File: src/rtl/ha_pair_mul_pkg.sv
// Shared widths, approximation-mode encodings and controller states for the
// time-shared half-adder pair-row multiplier.
package ha_pair_mul_pkg;

  localparam int W     = 8;
  localparam int PW    = 2 * W;
  localparam int NPAIR = W / 2;
  localparam int TW    = 9;
  localparam int BW    = 7;
  localparam int MW    = 2 * (W - 1);

  localparam logic [1:0] MODE_EXACT = 2'b00;
  localparam logic [1:0] MODE_OR    = 2'b01;
  localparam logic [1:0] MODE_ELIM  = 2'b10;

  typedef enum logic [1:0] {
    IDLE = 2'd0,
    RUN  = 2'd1,
    DONE = 2'd2
  } state_t;

endpackage

File: src/rtl/ha_pair_row.sv
// Combinational reducer for one x bit-pair: folds rows y&x[2k] and y&x[2k+1]
// into a top vector t (weights 0..8) and a carry vector b (weights 2..8).
module ha_pair_row
  import ha_pair_mul_pkg::*;
(
  input  logic [W-1:0]  y,
  input  logic [1:0]    xp,
  input  logic [MW-1:0] mode,
  output logic [TW-1:0] t,
  output logic [BW-1:0] b
);

  logic       a;
  logic       c;
  logic       carry;
  logic [1:0] m;

  // NOTE: every always_comb output gets a default first so no path can infer a latch.
  always_comb begin
    t     = '0;
    b     = '0;
    a     = 1'b0;
    c     = 1'b0;
    carry = 1'b0;
    m     = MODE_EXACT;
    t[0]  = y[0] & xp[0];
    b[6]  = y[7] & xp[1];
    for (int j = 1; j < W; j++) begin
      a = y[j] & xp[0];
      c = y[j-1] & xp[1];
      m = mode[2*j-1 -: 2];
      case (m)
        MODE_OR: begin
          t[j]  = a | c;
          carry = 1'b0;
        end
        MODE_ELIM: begin
          t[j]  = 1'b0;
          carry = 1'b0;
        end
        default: begin
          t[j]  = a ^ c;
          carry = a & c;
        end
      endcase
      // Column 7's carry has weight 8, which lives in t rather than b.
      if (j == W - 1) t[TW-1] = carry;
      else            b[j-1]  = carry;
    end
  end

endmodule

File: src/rtl/ha_pair_mul_seq.sv
// Sequential 8x8 multiplier: one shared pair-row reducer walks the four x
// bit-pairs, shift-accumulating each pair value with per-pair column modes.
module ha_pair_mul_seq
  import ha_pair_mul_pkg::*;
(
  input  logic          clk,
  input  logic          rst,
  input  logic          in_valid,
  output logic          in_ready,
  input  logic [W-1:0]  x,
  input  logic [W-1:0]  y,
  output logic          out_valid,
  input  logic          out_ready,
  output logic [PW-1:0] p,
  input  logic          cfg_we,
  input  logic [1:0]    cfg_pair,
  input  logic [MW-1:0] cfg_mode,
  output logic          busy
);

  state_t        state;
  logic [1:0]    k;
  logic [W-1:0]  x_q;
  logic [W-1:0]  y_q;
  logic [PW-1:0] acc;
  logic [MW-1:0] mode_tab [NPAIR];

  logic [TW-1:0] t;
  logic [BW-1:0] b;
  logic [PW-1:0] pair_value;
  logic [PW-1:0] acc_next;

  ha_pair_row u_row (
    .y    (y_q),
    .xp   (x_q[{k, 1'b0} +: 2]),
    .mode (mode_tab[k]),
    .t    (t),
    .b    (b)
  );

  // b[i] carries weight i+2; the exact maximum 65025 fits, so no wrap handling.
  assign pair_value = PW'(t) + (PW'(b) << 2);
  assign acc_next   = acc + (pair_value << {k, 1'b0});

  // NOTE: all state uses non-blocking assignments so every register samples pre-edge values.
  always_ff @(posedge clk) begin
    if (rst) begin
      state     <= IDLE;
      k         <= '0;
      x_q       <= '0;
      y_q       <= '0;
      acc       <= '0;
      p         <= '0;
      out_valid <= 1'b0;
      in_ready  <= 1'b1;
      busy      <= 1'b0;
      // NOTE: the mode table is reset on purpose: reset must restore exact multiplication.
      for (int i = 0; i < NPAIR; i++) mode_tab[i] <= MODE_EXACT == 2'b00 ? '0 : '0;
    end else begin
      if (cfg_we && state == IDLE) mode_tab[cfg_pair] <= cfg_mode;
      case (state)
        IDLE: begin
          if (in_valid) begin
            x_q      <= x;
            y_q      <= y;
            acc      <= '0;
            k        <= '0;
            state    <= RUN;
            in_ready <= 1'b0;
            busy     <= 1'b1;
          end
        end
        RUN: begin
          acc <= acc_next;
          k   <= k + 2'd1;
          if (k == 2'(NPAIR - 1)) begin
            state     <= DONE;
            out_valid <= 1'b1;
            p         <= acc_next;
          end
        end
        DONE: begin
          if (out_ready) begin
            state     <= IDLE;
            out_valid <= 1'b0;
            in_ready  <= 1'b1;
            busy      <= 1'b0;
          end
        end
        default: state <= IDLE;
      endcase
    end
  end

endmodule

File: config.mk
export PLATFORM = asap7
export DESIGN_NAME = ha_pair_mul_seq
export DESIGN_NICKNAME = d
export VERILOG_FILES = /design/src/rtl/ha_pair_mul_pkg.sv /design/src/rtl/ha_pair_row.sv /design/src/rtl/ha_pair_mul_seq.sv
export SDC_FILE = /design/constraint.sdc
export NUM_CORES = 1
export LEC_CHECK = 0
export ABC_AREA = 1
export BUFFER_PORTS_ARGS = -buffer_cell BUFx2_ASAP7_75t_R
export CORE_MARGIN = 2
export CORE_UTILIZATION = 49
export CORNER = BC
export CTS_CLUSTER_SIZE = 30
export DETAILED_ROUTE_END_ITERATION = 10
export HOLD_SLACK_MARGIN = 6.0
export PLACE_DENSITY_LB_ADDON = 0.1
export SLEW_MARGIN = 25
export SYNTH_ARGS = -nofsm -noshare
export SYNTH_HDL_FRONTEND = slang
export SYNTH_SLANG_ARGS = --single-unit
export TNS_END_PERCENT = 1
File: constraint.sdc
# times in ps, capacitances in fF
create_clock -name clk -period 590 [get_ports clk]
set_clock_uncertainty 15 [all_clocks]
set_input_delay 29.5 -clock clk [delete_from_list [all_inputs] [get_ports clk]]
set_output_delay 29.5 -clock clk [all_outputs]
set_load 5 [all_outputs]
File: asap7_excerpts/config.mk
# From asap7/config.mk (excerpt)
# A value set with ?= is a default, which the design's own settings replace.
export DONT_USE_CELLS          = *x1p*_ASAP7* *xp*_ASAP7*
export DONT_USE_CELLS          += SDF* ICG*
export IO_PLACER_H             ?= M4
export IO_PLACER_V             ?= M5
export MIN_ROUTING_LAYER       ?= M2
export MIN_CLK_ROUTING_LAYER   ?= M4
export MAX_ROUTING_LAYER       ?= M7
File: asap7_excerpts/tech.lef
# From asap7/lef/asap7_tech_1x_201209.lef (excerpt)
LAYER M1
  TYPE ROUTING ;
  DIRECTION VERTICAL ;
  PITCH 0.036 ;
  WIDTH 0.018 ;
END M1
LAYER M2
  TYPE ROUTING ;
  DIRECTION HORIZONTAL ;
  WIDTH 0.018 ;
  PITCH 0.045 0.036 ;
END M2
LAYER M3
  TYPE ROUTING ;
  DIRECTION VERTICAL ;
  PITCH 0.036 ;
  WIDTH 0.018 ;
END M3
LAYER M4
  TYPE ROUTING ;
  DIRECTION HORIZONTAL ;
  PITCH 0.048 ;
  WIDTH 0.024 ;
END M4
LAYER M5
  TYPE ROUTING ;
  DIRECTION VERTICAL ;
  PITCH 0.048 ;
  WIDTH 0.024 ;
END M5
LAYER M6
  TYPE ROUTING ;
  DIRECTION HORIZONTAL ;
  PITCH 0.064 ;
  WIDTH 0.032 ;
END M6
LAYER M7
  TYPE ROUTING ;
  DIRECTION VERTICAL ;
  PITCH 0.064 ;
  WIDTH 0.032 ;
  TYPE ROUTING ;
  DIRECTION VERTICAL ;
END M7
# From asap7/lef/asap7sc7p5t_28_R_1x_220121a.lef (excerpt)
SITE asap7sc7p5t
  CLASS CORE ;
  SIZE 0.054 BY 0.270 ;
END asap7sc7p5t
File: asap7_excerpts/setRC.tcl
# From asap7/setRC.tcl (excerpt)
# Resistance in kohm and capacitance in fF, per um of wire. Final timing uses extracted values instead.
set_layer_rc -layer M2 -resistance 4.62311E-02 -capacitance 1.84542E-01
set_layer_rc -layer M3 -resistance 3.63251E-02 -capacitance 1.53955E-01
set_layer_rc -layer M4 -resistance 2.03083E-02 -capacitance 1.89434E-01
set_layer_rc -layer M5 -resistance 1.93005E-02 -capacitance 1.71593E-01
set_layer_rc -layer M6 -resistance 1.18619E-02 -capacitance 1.76146E-01
set_layer_rc -layer M7 -resistance 1.25311E-02 -capacitance 1.47030E-01
set_wire_rc -signal -resistance 3.23151E-02 -capacitance 1.73323E-01
set_wire_rc -clock -resistance 5.13971E-02 -capacitance 1.44549E-01
File: asap7_excerpts/cells.lib
/* An excerpt, not the whole library; the values are those that the flow read. It holds, for a
   selection of cell families, the type with the most instances after synthesis of the first run.
   Some cells of the worst setup path after synthesis of the first run are included. Some of that
   path's arcs have their delay table, with only the index points near the path's slews and loads.
   Units and nominal conditions, the same in each file, are given once. Other cells, attributes and
   tables are omitted. */
/* asap7/lib/NLDM/asap7sc7p5t_AO_RVT_FF_nldm_211120.lib.gz */
library (asap7sc7p5t_AO_RVT_FF_nldm_211120) {
  delay_model : table_lookup;
  capacitive_load_unit (1,ff);
  leakage_power_unit : "1pW";
  time_unit : "1ps";
  voltage_unit : "1V";
  input_threshold_pct_fall : 50;
  input_threshold_pct_rise : 50;
  nom_temperature : 0;
  nom_voltage : 0.77;
  output_threshold_pct_fall : 50;
  output_threshold_pct_rise : 50;
  slew_lower_threshold_pct_fall : 10;
  slew_lower_threshold_pct_rise : 10;
  slew_upper_threshold_pct_fall : 90;
  slew_upper_threshold_pct_rise : 90;
  operating_conditions (PVT_0P77V_0C) {
    process : 1;
    temperature : 0;
    voltage : 0.77;
  }
  lu_table_template (delay_template_7x7_x1) {
    variable_1 : input_net_transition;
    variable_2 : total_output_net_capacitance;
  }
  cell (AOI21x1_ASAP7_75t_R) {
    area : 0.11664;
    leakage_power () {
      value : 80.7926;
    }
    pin (Y) {
      direction : output;
      function : "(!A1 * !B) + (!A2 * !B)";
      timing () {
        related_pin : "A1";
        timing_sense : negative_unate;
        timing_type : combinational;
        cell_rise (delay_template_7x7_x1) {
          index_1 ("10, 20");
          index_2 ("0.72, 1.44, 2.88");
          values ( \
            "8.06032, 10.0689, 13.8955", \
            "9.52115, 11.8893, 16.1288" \
          );
        }
      }
    }
    pin (A1) {
      direction : input;
      capacitance : 1.23979;
    }
    pin (A2) {
      direction : input;
      capacitance : 1.08977;
    }
    pin (B) {
      direction : input;
      capacitance : 1.24162;
    }
  }
}
/* asap7/lib/NLDM/asap7sc7p5t_INVBUF_RVT_FF_nldm_220122.lib.gz */
library (asap7sc7p5t_INVBUF_RVT_FF_nldm_211120) {
  lu_table_template (delay_template_7x7_x1) {
    variable_1 : input_net_transition;
    variable_2 : total_output_net_capacitance;
  }
  cell (INVx1_ASAP7_75t_R) {
    area : 0.04374;
    leakage_power () {
      value : 32.6162;
    }
    pin (Y) {
      direction : output;
      function : "!A";
      timing () {
        related_pin : "A";
        timing_sense : negative_unate;
        timing_type : combinational;
        cell_fall (delay_template_7x7_x1) {
          index_1 ("20, 40, 80, 160");
          index_2 ("0.72, 1.44, 2.88");
          values ( \
            "7.4414, 10.1602, 14.3589", \
            "9.35102, 13.0167, 18.6943", \
            "11.6061, 16.525, 24.021", \
            "14.0438, 20.6049, 30.6629" \
          );
        }
      }
    }
    pin (A) {
      direction : input;
      capacitance : 0.683716;
    }
  }
}
/* asap7/lib/NLDM/asap7sc7p5t_OA_RVT_FF_nldm_211120.lib.gz */
library (asap7sc7p5t_OA_RVT_FF_nldm_211120) {
  lu_table_template (delay_template_7x7_x1) {
    variable_1 : input_net_transition;
    variable_2 : total_output_net_capacitance;
  }
  cell (OAI21x1_ASAP7_75t_R) {
    area : 0.11664;
    leakage_power () {
      value : 91.5746;
    }
    pin (Y) {
      direction : output;
      function : "(!A1 * !A2) + (!B)";
      timing () {
        related_pin : "A2";
        timing_sense : negative_unate;
        timing_type : combinational;
        cell_fall (delay_template_7x7_x1) {
          index_1 ("10, 20, 40, 80");
          index_2 ("0.72, 1.44, 2.88, 5.76, 11.52");
          values ( \
            "7.03989, 8.62288, 11.5487, 17.3292, 28.7951", \
            "8.36556, 10.1542, 13.3661, 19.3591, 30.8321", \
            "10.1684, 12.3779, 16.1787, 22.8269, 34.9538", \
            "12.2802, 15.118, 19.957, 28.0669, 41.8763" \
          );
        }
      }
    }
    pin (A1) {
      direction : input;
      capacitance : 1.23921;
    }
    pin (A2) {
      direction : input;
      capacitance : 1.07892;
    }
    pin (B) {
      direction : input;
      capacitance : 1.37889;
    }
  }
}
/* asap7/lib/NLDM/asap7sc7p5t_SIMPLE_RVT_FF_nldm_211120.lib.gz */
library (asap7sc7p5t_SIMPLE_RVT_FF_nldm_250407) {
  lu_table_template (delay_template_7x7) {
    variable_1 : input_net_transition;
    variable_2 : total_output_net_capacitance;
  }
  cell (NAND2x1_ASAP7_75t_R) {
    area : 0.08748;
    pin (Y) {
      direction : output;
      function : "(!A) + (!B)";
      timing () {
        related_pin : "A";
        timing_sense : negative_unate;
        timing_type : combinational;
        cell_rise (delay_template_7x7) {
          index_1 ("20, 40, 80");
          index_2 ("2.88, 5.76");
          values ( \
            "18.764, 26.4519", \
            "24.8797, 33.49", \
            "33.6571, 44.9163" \
          );
        }
      }
    }
    pin (A) {
      direction : input;
      capacitance : 1.07898;
    }
    pin (B) {
      direction : input;
      capacitance : 1.08055;
    }
  }
  cell (NOR2x1_ASAP7_75t_R) {
    area : 0.08748;
    cell_leakage_power : 45.8729;
    leakage_power () {
      value : 45.8729;
    }
    pin (Y) {
      direction : output;
      function : "(!A * !B)";
    }
    pin (A) {
      direction : input;
      capacitance : 1.08944;
    }
    pin (B) {
      direction : input;
      capacitance : 1.10419;
    }
  }
  cell (NOR2x2_ASAP7_75t_R) {
    area : 0.1458;
    pin (Y) {
      direction : output;
      function : "(!A * !B)";
      timing () {
        related_pin : "B";
        timing_sense : negative_unate;
        timing_type : combinational;
        cell_fall (delay_template_7x7) {
          index_1 ("5, 10, 20, 40, 80");
          index_2 ("1.44, 2.88, 5.76");
          values ( \
            "5.86813, 7.70801, 11.1926", \
            "7.20706, 9.18673, 12.7118", \
            "8.93499, 11.553, 15.7468", \
            "11.2469, 14.6501, 20.1329", \
            "14.3224, 18.793, 26.023" \
          );
        }
      }
    }
    pin (A) {
      direction : input;
      capacitance : 2.10831;
    }
    pin (B) {
      direction : input;
      capacitance : 2.22658;
    }
  }
  cell (XOR2x2_ASAP7_75t_R) {
    area : 0.16038;
    pin (Y) {
      direction : output;
      function : "(A * !B) + (!A * B)";
      timing () {
        related_pin : "A";
        timing_sense : non_unate;
        timing_type : combinational;
        cell_rise (delay_template_7x7) {
          index_1 ("5, 10, 20");
          index_2 ("1.44, 2.88");
          values ( \
            "23.4709, 26.0977", \
            "24.9618, 27.5928", \
            "27.5547, 30.1879" \
          );
        }
      }
    }
    pin (A) {
      direction : input;
      capacitance : 0.995826;
    }
    pin (B) {
      direction : input;
      capacitance : 1.08174;
    }
  }
}
/* asap7/lib/NLDM/asap7sc7p5t_SEQ_RVT_FF_nldm_220123.lib */
library (asap7sc7p5t_SEQ_RVT_FF_nldm_220123) {
  lu_table_template (delay_template_7x7) {
    variable_1 : input_net_transition;
    variable_2 : total_output_net_capacitance;
  }
  cell (DFFHQNx1_ASAP7_75t_R) {
    area : 0.2916;
    leakage_power () {
      value : 150.698;
    }
    pin (QN) {
      direction : output;
      function : "IQN";
      timing () {
        related_pin : "CLK";
        timing_sense : non_unate;
        timing_type : rising_edge;
        cell_rise (delay_template_7x7) {
          index_1 ("5, 10");
          index_2 ("2.88, 5.76, 11.52");
          values ( \
            "42.5329, 51.6495, 67.6078", \
            "44.0722, 53.2093, 69.1807" \
          );
        }
      }
    }
    pin (CLK) {
      direction : input;
      capacitance : 0.52201;
    }
    pin (D) {
      direction : input;
      capacitance : 0.62135;
    }
    ff (IQN,IQNN) {
      clocked_on : "CLK";
      next_state : "!D";
    }
  }
}
; Word-level counts from Yosys, hierarchy flattened
; Memories as Yosys holds them, arrays and structs flattened. A register that Yosys moved wholly into a read port is not among the register bits.
; Index checks and enable logic that the tools add are counted.
; W data, S select, Z words.
[op_classes]
n_addsub = 3
n_eq_ne = 20
shift = 2
muxes = 40
bitwise = 37
reduce_logical = 19
[op_table]
columns = operator, count
row1 = $pmux W16 S2, 1
row2 = $and A1 B1 Y1, 23
row3 = $pmux W1 S2, 10
row4 = $eq A2 B2 Y1 const B, 9
row5 = $mux W1, 18
row6 = $add A16 B16 Y16, 1
row7 = $eq A2 B1 Y1 const B, 8
row8 = $mux W16, 1
row9 = $shl A10 B3 Y16, 1
row10 = $mux W14, 1
row11 = $mux W2, 7
row12 = $reduce_or A14 Y1, 1
row13 = $reduce_or A2 Y1, 7
row14 = $add A9 B9 Y10, 1
row15 = $reduce_and A3 Y1, 3
row16 = $shiftx A8 B4 Y2, 1
row17 = $or A1 B1 Y1, 7
row18 = $xor A1 B1 Y1, 7
row19 = $ne A2 B2 Y1 const B, 3
row20 = $pmux W2 S3, 1
row21 = $reduce_and A2 Y1, 3
row22 = $reduce_bool A2 Y1, 3
row23 = $pmux W2 S2, 1
row24 = $add A2 B1 Y2 const B, 1
row25 = 2 further kinds, 2
[totals]
regBits = 55
mem_bits_rw = 56
input_bits = 37
output_inout_bits = 19
elab_cells = 131
memories = 1
[memory_table]
columns = name, words, word_bits, read_ports, rd_clocked_by_memory_dff, wr, line
row1 = mode_tab, 4, 14, 1, 1, 4, ha_pair_mul_seq.sv:26  ; logic [MW-1:0] mode_tab [NPAIR];

; Depth between registers and ports, before layout
; Gate-level depths: netlist of the first run.
[depth]
ltp_word = 8
depth_mapped = 28
ltp_nobuf = 26

; Cells and area by module
; From an unflattened synthesis of the first run, not the netlist that was laid out.
[hier_totals]
hier_cells = 942
area_unflattened_um2 = 107.732
[modules_own_cells]
columns = module, n_inst, cells_each, area_per_inst_um2, seq_area_each_um2
row1 = ha_pair_mul_seq, 1, 839, 98.984, 32.951
row2 = ha_pair_row, 1, 103, 8.748, 0.000

; Least setup slack after synthesis of the first run
; Ideal clock, no wire load.
[synth_timing]
path_type = register -> register
from = register k[0]
to = register p[11]
setup_ps = 15.0
arrival_time_ps = 453.4
required_ps = 560.0
setup_slack_ps = 106.6
stages_incl_launch_ff = 24
path_buffers = 1
period_less_slack_ps = 483.4
path_cell_list = DFFHQNx1 -> BUFx12f -> NOR2x2 -> OAI21x1 -> AOI21x1 -> NAND2x2 -> NOR2x1 -> NAND2x1 -> NOR2x2 -> FAx1 -> INVx1 -> OAI21x1 -> OAI21x1 -> XOR2x2 -> NOR2x1 -> INVx1 -> AOI21x1 -> OAI21x1 -> NAND2x1 -> NOR2x2 -> AOI21x1 -> OAI21x1 -> XOR2x2 -> OA21x2
[synth_via]
elab_chain_cells = 7
elab_cells_between_ends = 57
cone_classes = add/sub: 2 / eq/ne: 1 / shift: 2 / mux: 14 / bitwise: 37 / reduce/logical: 1
[synth_lines]
columns = element, line
row1 = start: declaration, ha_pair_mul_seq.sv:22  ; logic [1:0] k;
row2 = start signal: assignment, ha_pair_mul_seq.sv:75  ; k <= k + 2'd1;
row3 = $shiftx A8 B4 Y2, ha_pair_mul_seq.sv:35  ; .xp (x_q[{k, 1'b0} +: 2]),
row4 = "$and A1 B1 Y1, on equally long branches", "ha_pair_row.sv:29, ha_pair_row.sv:30"
row5 = "$xor A1 B1 Y1, or another cell as far along", ha_pair_row.sv:42  ; t[j] = a ^ c;
row6 = $pmux W1 S2 or $mux W1 (tied branches), ha_pair_row.sv:32  ; case (m)
row7 = $add A9 B9 Y10, ha_pair_mul_seq.sv:42  ; assign pair_value = PW'(t) + (PW'(b) << 2);
row8 = $shl A10 B3 Y16, ha_pair_mul_seq.sv:43  ; assign acc_next = acc + (pair_value << {k, 1'b0});
row9 = $add A16 B16 Y16, ha_pair_mul_seq.sv:43
row10 = end signal: assignment, ha_pair_mul_seq.sv:79  ; p <= acc_next;
row11 = end: declaration, ha_pair_mul_seq.sv:14  ; output logic [PW-1:0] p,
; Several ways; a longest one is shown, not always the timed one.
; A chain may end at the register's enable or synchronous reset.

; Worst setup path in the final report of the first run
[layout_timing]
from = register k[0]
to = register acc[11]
[layout_via]
elab_chain_cells = 8
elab_cells_between_ends = 56
cone_classes = add/sub: 2 / shift: 2 / mux: 15 / bitwise: 37
[layout_lines]
columns = element, line
row1 = $shiftx A8 B4 Y2, ha_pair_mul_seq.sv:35
row2 = "$and A1 B1 Y1, on equally long branches", "ha_pair_row.sv:29, ha_pair_row.sv:30"
row3 = "$xor A1 B1 Y1, or another cell as far along", ha_pair_row.sv:42
row4 = $pmux W1 S2 or $mux W1 (tied branches), ha_pair_row.sv:32
row5 = $add A9 B9 Y10, ha_pair_mul_seq.sv:42
row6 = $shl A10 B3 Y16 *, ha_pair_mul_seq.sv:43
row7 = $add A16 B16 Y16 *, ha_pair_mul_seq.sv:43
row8 = $pmux W16 S2 *, ha_pair_mul_seq.sv:61  ; case (state)
row9 = end signal: assignment, ha_pair_mul_seq.sv:74  ; acc <= acc_next;
row10 = end: declaration, ha_pair_mul_seq.sv:25  ; logic [PW-1:0] acc;
; Every way passes the cells marked *; elsewhere a longest branch is shown, timed or not.

; The excerpt's cells in the synthesized netlist of the first run
[synth_cells_by_type]
columns = cell_type, count, area_um2
row1 = INVx1, 163, 7.130
row2 = NOR2x1, 153, 13.384
row3 = DFFHQNx1, 113, 32.951
row4 = OAI21x1, 98, 11.431
row5 = AOI21x1, 89, 10.381
row6 = NAND2x1, 73, 6.386
row7 = NOR2x2, 15, 2.187
row8 = XOR2x2, 14, 2.245
row9 = types not in the excerpt (30), 298, 33.447
row10 = all cells, 1016, 119.541

; Slew, load and delay along the worst setup path after synthesis of the first run
; Ideal clock, no wire load.
[synth_path_start]
path_type = register -> register
launch_clock_arrival_ps = 0.0
[synth_path_arcs]
columns = cell_type, pins, edges, input_transition_ps, fanout, load_cap_fF, arc_delay_ps
row1 = DFFHQNx1, CLK->QN, rise->rise, 0.0, 4, 8.04, 56.4
row2 = BUFx12f, A->Y, rise->rise, 54.8, 10, 11.89, 22.9
row3 = NOR2x2, B->Y, rise->fall, 11.8, 2, 1.91, 8.2
row4 = OAI21x1, A1->Y, fall->rise, 13.8, 6, 6.13, 24.2
row5 = AOI21x1, A1->Y, rise->fall, 41.1, 4, 5.83, 27.1
row6 = NAND2x2, B->Y, fall->rise, 36.4, 3, 3.02, 16.6
row7 = NOR2x1, B->Y, rise->fall, 19.1, 1, 1.08, 9.9
row8 = NAND2x1, B->Y, fall->rise, 13.0, 2, 3.12, 15.5
row9 = NOR2x2, A->Y, rise->fall, 24.6, 2, 3.13, 14.2
row10 = FAx1, A->CON, fall->rise, 15.9, 4, 4.31, 35.6
row11 = INVx1, A->Y, rise->fall, 65.0, 2, 2.66, 21.0
row12 = OAI21x1, B->Y, fall->rise, 26.7, 1, 1.08, 9.3
row13 = OAI21x1, A2->Y, rise->fall, 14.6, 3, 3.08, 12.8
row14 = XOR2x2, A->Y, fall->fall, 20.9, 2, 2.20, 25.1
row15 = NOR2x1, B->Y, fall->rise, 10.6, 3, 3.16, 14.2
row16 = INVx1, A->Y, rise->fall, 22.6, 1, 1.24, 9.7
row17 = AOI21x1, A1->Y, fall->rise, 11.7, 1, 1.08, 9.3
row18 = OAI21x1, A2->Y, rise->fall, 17.1, 3, 3.04, 13.2
row19 = NAND2x1, A->Y, fall->rise, 21.5, 2, 4.45, 23.4
row20 = NOR2x2, B->Y, rise->fall, 33.3, 2, 3.31, 14.4
row21 = AOI21x1, A2->Y, fall->rise, 16.6, 3, 3.86, 18.4
row22 = OAI21x1, A2->Y, rise->fall, 29.1, 1, 1.00, 9.9
row23 = XOR2x2, A->Y, fall->rise, 12.6, 2, 1.69, 26.1
row24 = OA21x2, A1->Y, rise->rise, 9.9, 1, 0.62, 15.8
[synth_path_end]
arrival_time_ps = 453.4
required_ps = 560.0
setup_slack_ps = 106.6

==> flow_summary.ini, run 1 <==
[logic_synthesis]
syn_nets = 1058
ys_types = 38
synth_common_cells = INVx1, NOR2x1, DFFHQNx1
synth_top_area_share_pct = 27.6
synth_top_cell_by_area = DFFHQNx1
synthTopCellsByArea = DFFHQNx1, NOR2x1, OAI21x1
synthCells = 1016
synth.ff_latch_count = 113
synth_comb_area_leader = compound AO/OA/AOI/OAI gates
synth_most_common_cell = INVx1
synth-xor-area-share_pct = 2.44
syn_avg_cell_area_sq_um = 0.118
yosysWarnings = 1
synth.yosys.seq_area_share_pct = 27.6
async_flop_share_pct = 0
synth-simple-area-share_pct = 27.0
synthFlopType = DFFHQNx1
synth_compound_area_share_pct = 31.9
syn_area_sq_um = 120
synthAdderAreaFrac_pct = 1.07

[drt]
finalWirelength_mm = 2.57
vias_per_cell = 6.74
drt_iter0_drc = 120
wl_m3_mm = 1.34
wl_m2_mm = 1.03
avgRoutedWirePerCell_microns = 1.94
drc = 0
drt-pass1-iter-count = 4
wl_m4_microns = 142
postRouteAntennaNets = 0
num_vias = 8914

[floorplan]
rows = 57
die_height_microns = 19.6
start_util_pct = 49.9
die_w_microns = 19.6
dieArea_sq_um = 385
core_area_sq_um = 239
num_io_pins = 56

[clocking]
numCtsBuffers = 17
cts.root.buffer_cell = BUFx4
clk_latency_ps = 66
cts_tree = done
cts_max_level = 4
ctsResizeCount = 0
clkTransAtPathRegs_ps = 13
clk_path_buf_depth = 2
cts_sinks = 113

[run]
maxCapViolations = 0

[final_layout]
antenna_cells = 0
layout-drive-gt1-share_pct = 32.1
fin_nets = 1238
area_delta_synth_final_pct = 18.5
final_util_pct = 59.2
final_cells = 1323

[pwr]
power_mw = 0.900
p_leak_nw = 90.1
power_density_nw_per_um2 = 6350
ir_worst_vdd_mv = 2.58

[worst_hold_path]
hold_path.class = input pin to flip-flop

[worst_setup_path]
cp_cell_sequence = INVx5, NOR2x1, OAI21x1, AOI21x1, NAND2x2, NOR2x1, NAND2x1, NOR2x2, FAx1, AO21x1, NOR2x1, FAx1, FAx1, NAND3x1, AOI21x1, AOI21x1, OAI21x1, XOR2x2, NAND2x1, AOI21x1
crit_top_cell = AOI21x1
path_class = flip-flop to flip-flop
worstPathArrival_ps = 571
cp-start-kind = flip-flop
r2r_slack_ps = 53
startpoint = k[0]
cp-end-kind = flip-flop
rr_endpoint = acc[11]
cp-endpoint = acc[11]
reg2regPathDepth = 20
cp.required_ps = 624
reg2reg_from = k[0]
slowest_stage = DFFHQNx1
slowest_delay_ps = 68
critPathMaxFanout = 17

[global_routing]
grt_pass1_wl_mm = 4.17
grt_usage_pct = 8.28
grt_pass1_vias = 8393
grt_max_degree = 41
overflow = 0

[sta]
drv_slew = 0
max_freq_mhz = 1860
period_share_pct = 91.1
tightest_slew_ps = 139
tns_ps = 0
relSlewSlack_pct = 56.5
rsz0062_at_grt = false
setup_viol = 0
period_needed_ps = 537
hold_viol_final = 0
fin_ws_ps = 52.7

[place]
dp.cells = 1146
gp_congestion = 0.574
dp_slack_ps = 56.1
hpwl_mm = 1.84
port_buffers = 55

[status]
outcome = finished, final reports clean
[worst max-delay path, delay by kind of cell (launching register included)]
family / cells / cell delay, ps
adder cells (fa/ha/maj): 3 / 119
flip-flops: 1 / 68
XOR/XNOR: 1 / 27
buffers and inverters: 1 / 29
AO/OA/AOI/OAI: 7 / 145
AND/OR/NAND/NOR: 8 / 112
[cell usage in the layout (no fill, tap or decap), drive strengths merged]
master	synthesis	routed
AND4	1	1
NAND3	14	14
AND3	5	5
NAND2	91	91
AOI211	1	1
AOI21	89	89
OAI21	98	98
MAJ	2	2
XNOR2	2	2
NOR3	10	10
XOR2	16	16
OA21	44	44
CKINVDC	0	8
OA211	4	4
AO32	52	52
AND2	35	35
AO22	15	15
OAI22	8	8
DFFHQN	113	113
AO21	22	22
BUF	45	226
NOR2	168	168
FA	5	5
INV	176	180
[report_power, final]
group	switching (mW)	internal [mW]	leakage [nW]
logic	0.103	0.0673	65.8
registers	0.0105	0.304	18.5
clock network	0.167	0.247	5.77
[registers in the layout, summed over array words and instances, names as in the netlist, named ones only]
register,cells
acc,16
k,2
in_ready,1
mode_tab,56
busy,1
out_valid,1
p,16
y_q,8
x_q,8
state,2
[logic make-up (layout without fill, tap and decap cells)]
| kind of cell | Yosys count | after routing |
|---|---|---|
| and+or+nand+nor | 324 | 324 |
| xor gates and xnor gates | 18 | 18 |
| DFF | 113 | 113 |
| buffers and inverters | 221 | 414 |
| AOI/OAI and AO/OA | 333 | 333 |
| adders and majority gates | 7 | 7 |
[worst min path at each step]
stage | from | to | cells past startpoint
detailed placement | in_ready | in_ready | 1
floorplan | cfg_mode[0] | mode_tab[3][0] | 1
finish | rst | acc[14] | 3
global route | rst | acc[14] | 3
CTS | rst | acc[14] | 3
global placement | in_ready | in_ready | 1
[final cells by class]
cell class,instances,area [sq um]
fillers,1344,97.7
multi-input cells,682,74.5
flip-flops and latches,113,33.0
repair buffers,206,15.1
inverters,176,8.00
clock buffers,20,4.68
well taps,114,3.32
clock inverters,12,3.06
[repair_timing]
action / in CTS / in global routing
setup buffers: 0 / 0
endpoints found under the hold margin: 83 / 0
hold buffers: 145 / 0
[metal layers]
| metal | up-vias | GRT usage [%] | share of wire, % |
|---|---|---|---|
| M7 | - | 0 | 0 |
| M6 | 0 | 0 | 0 |
| M5 | 2 | 1.94 | 2.4 |
| M4 | 58 | 1.91 | 5.5 |
| M3 | 295 | 17.5 | 52 |
| M2 | 4877 | 18.6 | 40 |
| M1 | 3682 | - | - |
[stage by stage]
stage | hold WS, ps | area (sq um)
2_1_floorplan | 17.1 | 120
3_3_place_gp | 19.9 | 123
3_5_place_dp | 20.2 | 123
4_1_cts | 6.04 | 142
5_1_grt | 6.19 | 142
6_report | 4.33 | 142
No activity file was read; power rests on OpenSTA's default activity.
==> run 2: changes to the inputs <==
==> constraint.sdc (replaced) <==
# times in ps, capacitances in fF
create_clock -name clk -period 550 [get_ports clk]
set_clock_uncertainty 15 [all_clocks]
set_input_delay 27.5 -clock clk [delete_from_list [all_inputs] [get_ports clk]]
set_output_delay 27.5 -clock clk [all_outputs]
set_load 5 [all_outputs]
==> run 2 against run 1 <==
Net effect:
- final cell count increased by 0.38%
- setup slack got worse by 19 ps
- cell area decreased by 0.13%
- sequential share of layout area about the same
- count of clock-buffer cells in the layout increased by 1
- combinational power increased by 8%
- register-to-register slack got worse by 19 ps
- clock power increased by 13%
- power increased by 10%
- routed wire length decreased by 0.27%
==> flow_summary.ini, run 2 (synthesis gave the netlist of run 1 again) <==
[status]
outcome = finished, final reports clean

[global_routing]
overflow = 0
grt_pass1_vias = 8426
grt_usage_pct = 8.26
grt_max_degree = 40
grt_pass1_wl_mm = 4.20

[sta]
setup_viol = 0
fin_ws_ps = 33.3
tightest_slew_ps = 140
tns_ps = 0
drv_slew = 0
max_freq_mhz = 1940
rsz0062_at_grt = false
period_share_pct = 93.9
period_needed_ps = 517
hold_viol_final = 0
relSlewSlack_pct = 56.3

[clocking]
cts.root.buffer_cell = BUFx4
cts_setup_buffers = 0
clkTransAtPathRegs_ps = 13
numCtsBuffers = 17
clk_path_buf_depth = 2
cts_max_level = 4
ctsHoldBuffers = 148
cts_sinks = 113
ctsResizeCount = 0
clk_latency_ps = 64
cts_tree = done

[drt]
wl_m2_mm = 1.03
drc = 0
postRouteAntennaNets = 0
wl_m4_microns = 144
avgRoutedWirePerCell_microns = 1.93
vias_per_cell = 6.70
drt-pass1-iter-count = 4
wl_m3_mm = 1.33
drt_iter0_drc = 160
finalWirelength_mm = 2.57
topRoutingLayerUsed = M5
num_vias = 8904

[pwr]
power.switching_mw = 0.304
power_density_nw_per_um2 = 7010
power_mw = 0.991
p_leak_nw = 90.9
ir_worst_vdd_mv = 2.76
swShare_pct = 30.6
power_frac_comb_pct = 18.6
clkPwrFrac_pct = 47.5
p_int_mw = 0.688
power_frac_seq_pct = 33.9

[final_layout]
largest_reg_flops = 56
area_delta_synth_final_pct = 18.3
fin_nets = 1243
largest_register = mode_tab
top_regs = mode_tab (56), acc (16), p (16)
layout-drive-gt1-share_pct = 32.4
most-common-layout-cells = BUFx2, INVx1, NOR2x1
layout_commonest_cell = BUFx2
antenna_cells = 0

[worst_setup_path]
cp-start-kind = flip-flop
rr_endpoint = acc[11]
cp.required_ps = 586
reg2regPathDepth = 20
r2r_slack_ps = 33
critPathMaxFanout = 30
path_class = flip-flop to flip-flop
cp-end-kind = flip-flop
worstPathArrival_ps = 552

[floorplan]
die_height_microns = 19.6
dieArea_sq_um = 385
core_area_sq_um = 239
die_w_microns = 19.6
start_util_pct = 49.9
rows = 57
num_io_pins = 56

[worst_hold_path]
hold_path.class = input pin to flip-flop
whs_endpoint = y_q[4]
hp-start = y[4]
hold_path_depth = 6

[run]
maxCapViolations = 0

[place]
gp_congestion = 0.563
hpwl_mm = 1.83
port_buffers = 55
dp_slack_ps = 42.6
-- run 2: cell types whose count changed in the layout (fill, tap and decap cells not counted) --
cell	delta
INVx6	+4
INVx5	-1
CKINVDCx8	-1
BUFx24	+1
INVx3	-1
INVx8	+2
CKINVDCx5p33	-4
BUFx2	+3
BUFx3	+2
-- run 2: area by class of cell --
cell class              count  area (sq um)
inverters                 176          8.00
clock buffers              21          5.12
multi-input cells         682          74.5
well taps                 114          3.32
flip-flops and latches    113          33.0
fillers                  1365          97.9
repair buffers            211          15.5
clock inverters            11          2.04
-- run 2: worst max-delay path by stage --
stage	from	endpoint	slack, ps	cells past startpoint
after CTS	flip-flop	acc[11]	40	21
after global routing	flip-flop	acc[11]	8	20
after global placement	flip-flop	p[11]	46	19
after floorplan	k[0]	p[11]	67	23
final	flip-flop	acc[11]	33	20
after detailed placement	flip-flop	p[11]	43	20
-- run 2: power groups by stage --
stage	sequential (mW)	combinational, mW	clock, mW
after floorplan	0.346	0.143	0
after global placement	0.346	0.160	0
after detailed placement	0.346	0.160	0
after CTS	0.337	0.184	0.476
after global routing	0.337	0.193	0.486
final	0.336	0.184	0.471
-- run 2: per-layer routing --
metal | global-route usage, % | vias to the layer above
M5 | 1.85 | 0
M2 | 18.5 | 4844
M3 | 17.8 | 319
M4 | 1.55 | 48
M7 | 0 | -
M1 | - | 3693
M6 | 0 | 0
-- run 2: worst max-delay path, cell delays in order, from the launching register on --
cell      delay, ps
DFFHQNx1         44
BUFx3            40
OAI21x1          15
NOR2x1           15
NOR2x1           15
NAND2x1          21
INVx2            11
NOR2x1           10
NOR2x1           18
FAx1             66
AO21x1           29
NOR2x1           15
FAx1             27
FAx1             31
NAND3x1          16
AOI21x1          19
AOI21x1          20
OAI21x1          13
XOR2x2           27
NAND2x1           7
AOI21x1          11
-- run 2: stage by stage --
| stage | utilization, % | instances | hold WS (ps) | cell area (sq um) |
|---|---|---|---|---|
| after CTS | 59.1 | 1328 | 8.85 | 141 |
| after detailed placement | 51.6 | 1148 | 20.1 | 124 |
| after global routing | 59.1 | 1328 | 9.43 | 141 |
| after global placement | 51.6 | 1148 | 19.9 | 124 |
| final | 59.1 | 1328 | 10.9 | 141 |
| after floorplan | - | 1016 | 15.1 | 120 |
==> run 3: changes to the inputs <==
--- a/config.mk
+++ b/config.mk
@@ -5,7 +5,6 @@
 export SDC_FILE = /design/constraint.sdc
 export NUM_CORES = 1
 export LEC_CHECK = 0
-export ABC_AREA = 1
 export BUFFER_PORTS_ARGS = -buffer_cell BUFx2_ASAP7_75t_R
 export CORE_MARGIN = 2
 export CORE_UTILIZATION = 49
==> run 3 against run 2 <==
Net effect:
- register-to-register slack lost 20 ps
- sequential cell count stayed put
- critical endpoint is now p[14]
- critical path depth increased by 3
- via count fell by 8.1%
- hold slack gained 1.8 ps
- non-clock buffer count grew 1
- maximum frequency down 3.7%
- largest cell class unchanged
- sequential power grew 3%
- power decreased by 7.3%
- die area decreased by 8.3%
==> flow_summary.ini, run 3 <==
[drt]
drt-pass1-iter-count = 2
postRouteAntennaNets = 0
num_vias = 8180
avgRoutedWirePerCell_microns = 2.08
vias_per_cell = 7.36
finalWirelength_mm = 2.31
drc = 0
drt_iter0_drc = 150

[logic_synthesis]
syn_avg_cell_area_sq_um = 0.132
synth_top_area_share_pct = 30.8
syn_nets = 853
synth_common_cells = DFFHQNx1, INVx1, NAND2x1
synthCells = 811
synth.yosys.seq_area_share_pct = 30.8
synth_top_cell_by_area = DFFHQNx1
yosysWarnings = 1
ys_types = 47
syn_area_sq_um = 107
synth.ff_latch_count = 113
synth_most_common_cell = DFFHQNx1
synthFlopType = DFFHQNx1
async_flop_share_pct = 0
synthTopCellsByArea = DFFHQNx1, OA211x2, OAI21x1

[worst_setup_path]
cp-end-kind = flip-flop
reg2regPathDepth = 23
cp-start-kind = flip-flop
critPathMaxFanout = 8
worstPathArrival_ps = 569
cp.required_ps = 582
rr_endpoint = p[14]
path_class = flip-flop to flip-flop
r2r_slack_ps = 14

[final_layout]
most-common-layout-cells = BUFx2, DFFHQNx1, INVx1
layout-drive-gt1-share_pct = 51.3
final_util_pct = 60.0
top_regs = mode_tab (56), acc (16), p (16)
largest_reg_flops = 56
area_delta_synth_final_pct = 20.0
layout_commonest_cell = BUFx2
regArea_sq_um = 33.0
fill_cells = 1118
multiInputGateArea_sq_um = 66.9
fin_nets = 1032
largest_register = mode_tab
antenna_cells = 0

[clocking]
cts_sinks = 113
cts.root.buffer_cell = BUFx4
cts_setup_buffers = 0
clk_path_buf_depth = 2
clkTransAtPathRegs_ps = 12
clk_latency_ps = 62
numCtsBuffers = 17
cts_max_level = 4
cts_tree = done

[sta]
max_freq_mhz = 1860
fin_ws_ps = 13.7
period_share_pct = 97.5
hold_viol_final = 0
period_needed_ps = 536
tns_ps = 0
rsz0062_at_grt = false
relSlewSlack_pct = 28.2
setup_viol = 0
tightest_slew_ps = 230
drv_slew = 0

[place]
dp_slack_ps = 11.5
hpwl_mm = 1.64
gp_congestion = 0.587
port_buffers = 55

[pwr]
power_density_nw_per_um2 = 7150
p_leak_nw = 83.2
ir_worst_vdd_mv = 3.29

[worst_hold_path]
hold_path_depth = 5
hold_path.class = input pin to flip-flop
whs_endpoint = acc[9]
hp-start = rst

[run]
maxCapViolations = 0

[global_routing]
overflow = 0
grt_pass1_wl_mm = 3.70
grt_max_degree = 55
grt_pass1_vias = 7789
grt_usage_pct = 8.01

[floorplan]
num_io_pins = 56
die_height_microns = 18.8
start_util_pct = 50.0
die_w_microns = 18.8
core_area_sq_um = 214
dieArea_sq_um = 353
rows = 54

[status]
outcome = finished, final reports clean
[run 3: cell count changes in the layout (fill, tap and decap cells not counted), sizes merged, moves of 18 or more]
cell and change:
AO211 +26, AO32 -48, AOI21 -81, INV -110, NAND2 -29, NOR2 -135
OA211 +57, OAI21 -40, OR2 +18, OR3 +32
[run 3: worst max-delay path, stage by stage, from the launching register on]
cell and delay (ps):
DFFHQNx2 52, BUFx6f 19, NAND2x1 7, OA211x2 28, OA211x2 25, OR4x1 36, XNOR2x2 27, NOR2x1 8
AO21x1 21, AND2x2 18, FAx1 17, INVx1 12, FAx1 21, AND2x2 21, OR5x1 16, OA21x2 16
OA21x2 16, MAJx2 19, AOI21x1 9, MAJx2 24, AO221x2 32, AND4x1 16, OR4x1 33, OAI21x1 11
[run 3: per-stage QoR]
step	std cells	total power [mW]	cell area, sq um	hold WS [ps]
floorplan	811	0.486	107	18.1
global placement	936	0.507	111	20.2
detailed placement	936	0.508	111	20.5
CTS	1111	0.920	128	10.5
global route	1111	0.940	128	11.5
finish	1111	0.919	128	12.7
[run 3: cells by family after synthesis]
kind of cell,after synthesis,share of synthesized area [%]
AO/OA/AOI/OAI,300,35.9
XOR/XNOR,27,4.07
adder cells (fa/ha/maj),13,1.93
buffers and inverters,119,6.75
flip-flops,113,30.8
AND/OR/NAND/NOR,239,20.6
[run 3: timing repair]
item	4_1_cts	5_1_grt
hold endpoints to repair	88	0
gates resized for setup	0	3
hold buffers	143	0
setup endpoints to repair	0	5
[run 3: worst max path at each step]
stage / from / endpoint / slack [ps] / cells past startpoint
detailed placement: flip-flop / p[15] / 11 / 20
finish: flip-flop / p[14] / 14 / 23
floorplan: flip-flop / p[12] / 0.8 / 22
global route: flip-flop / p[14] / 0.03 / 22
global placement: flip-flop / acc[14] / 18 / 22
CTS: flip-flop / p[14] / 7 / 22
[run 3: power breakdown]
group	internal (mW)	switching, mW
Clock	0.227	0.168
Combinational	0.0917	0.0860
Sequential	0.331	0.0153
Total	0.649	0.269
[run 3: per-layer routing]
| layer | global-route usage [%] | wire length (microns) | vias to the layer above |
|---|---|---|---|
| M1 | - | - | 3244 |
| M2 | 16.3 | 860 | 4517 |
| M3 | 17.7 | 1220 | 343 |
| M4 | 1.91 | 123 | 74 |
| M5 | 2.67 | 103 | 2 |
| M6 | 0 | 0 | 0 |
| M7 | 0 | 0 | - |
[run 3: layout make-up]
cell class | instances | area share, %
repair buffers | 212 | 12.3
well taps | 108 | 2.45
inverters | 67 | 2.34
flip-flops and latches | 113 | 25.7
clock buffers | 19 | 3.14
multi-input cells | 579 | 52.1
clock inverters | 13 | 2.03
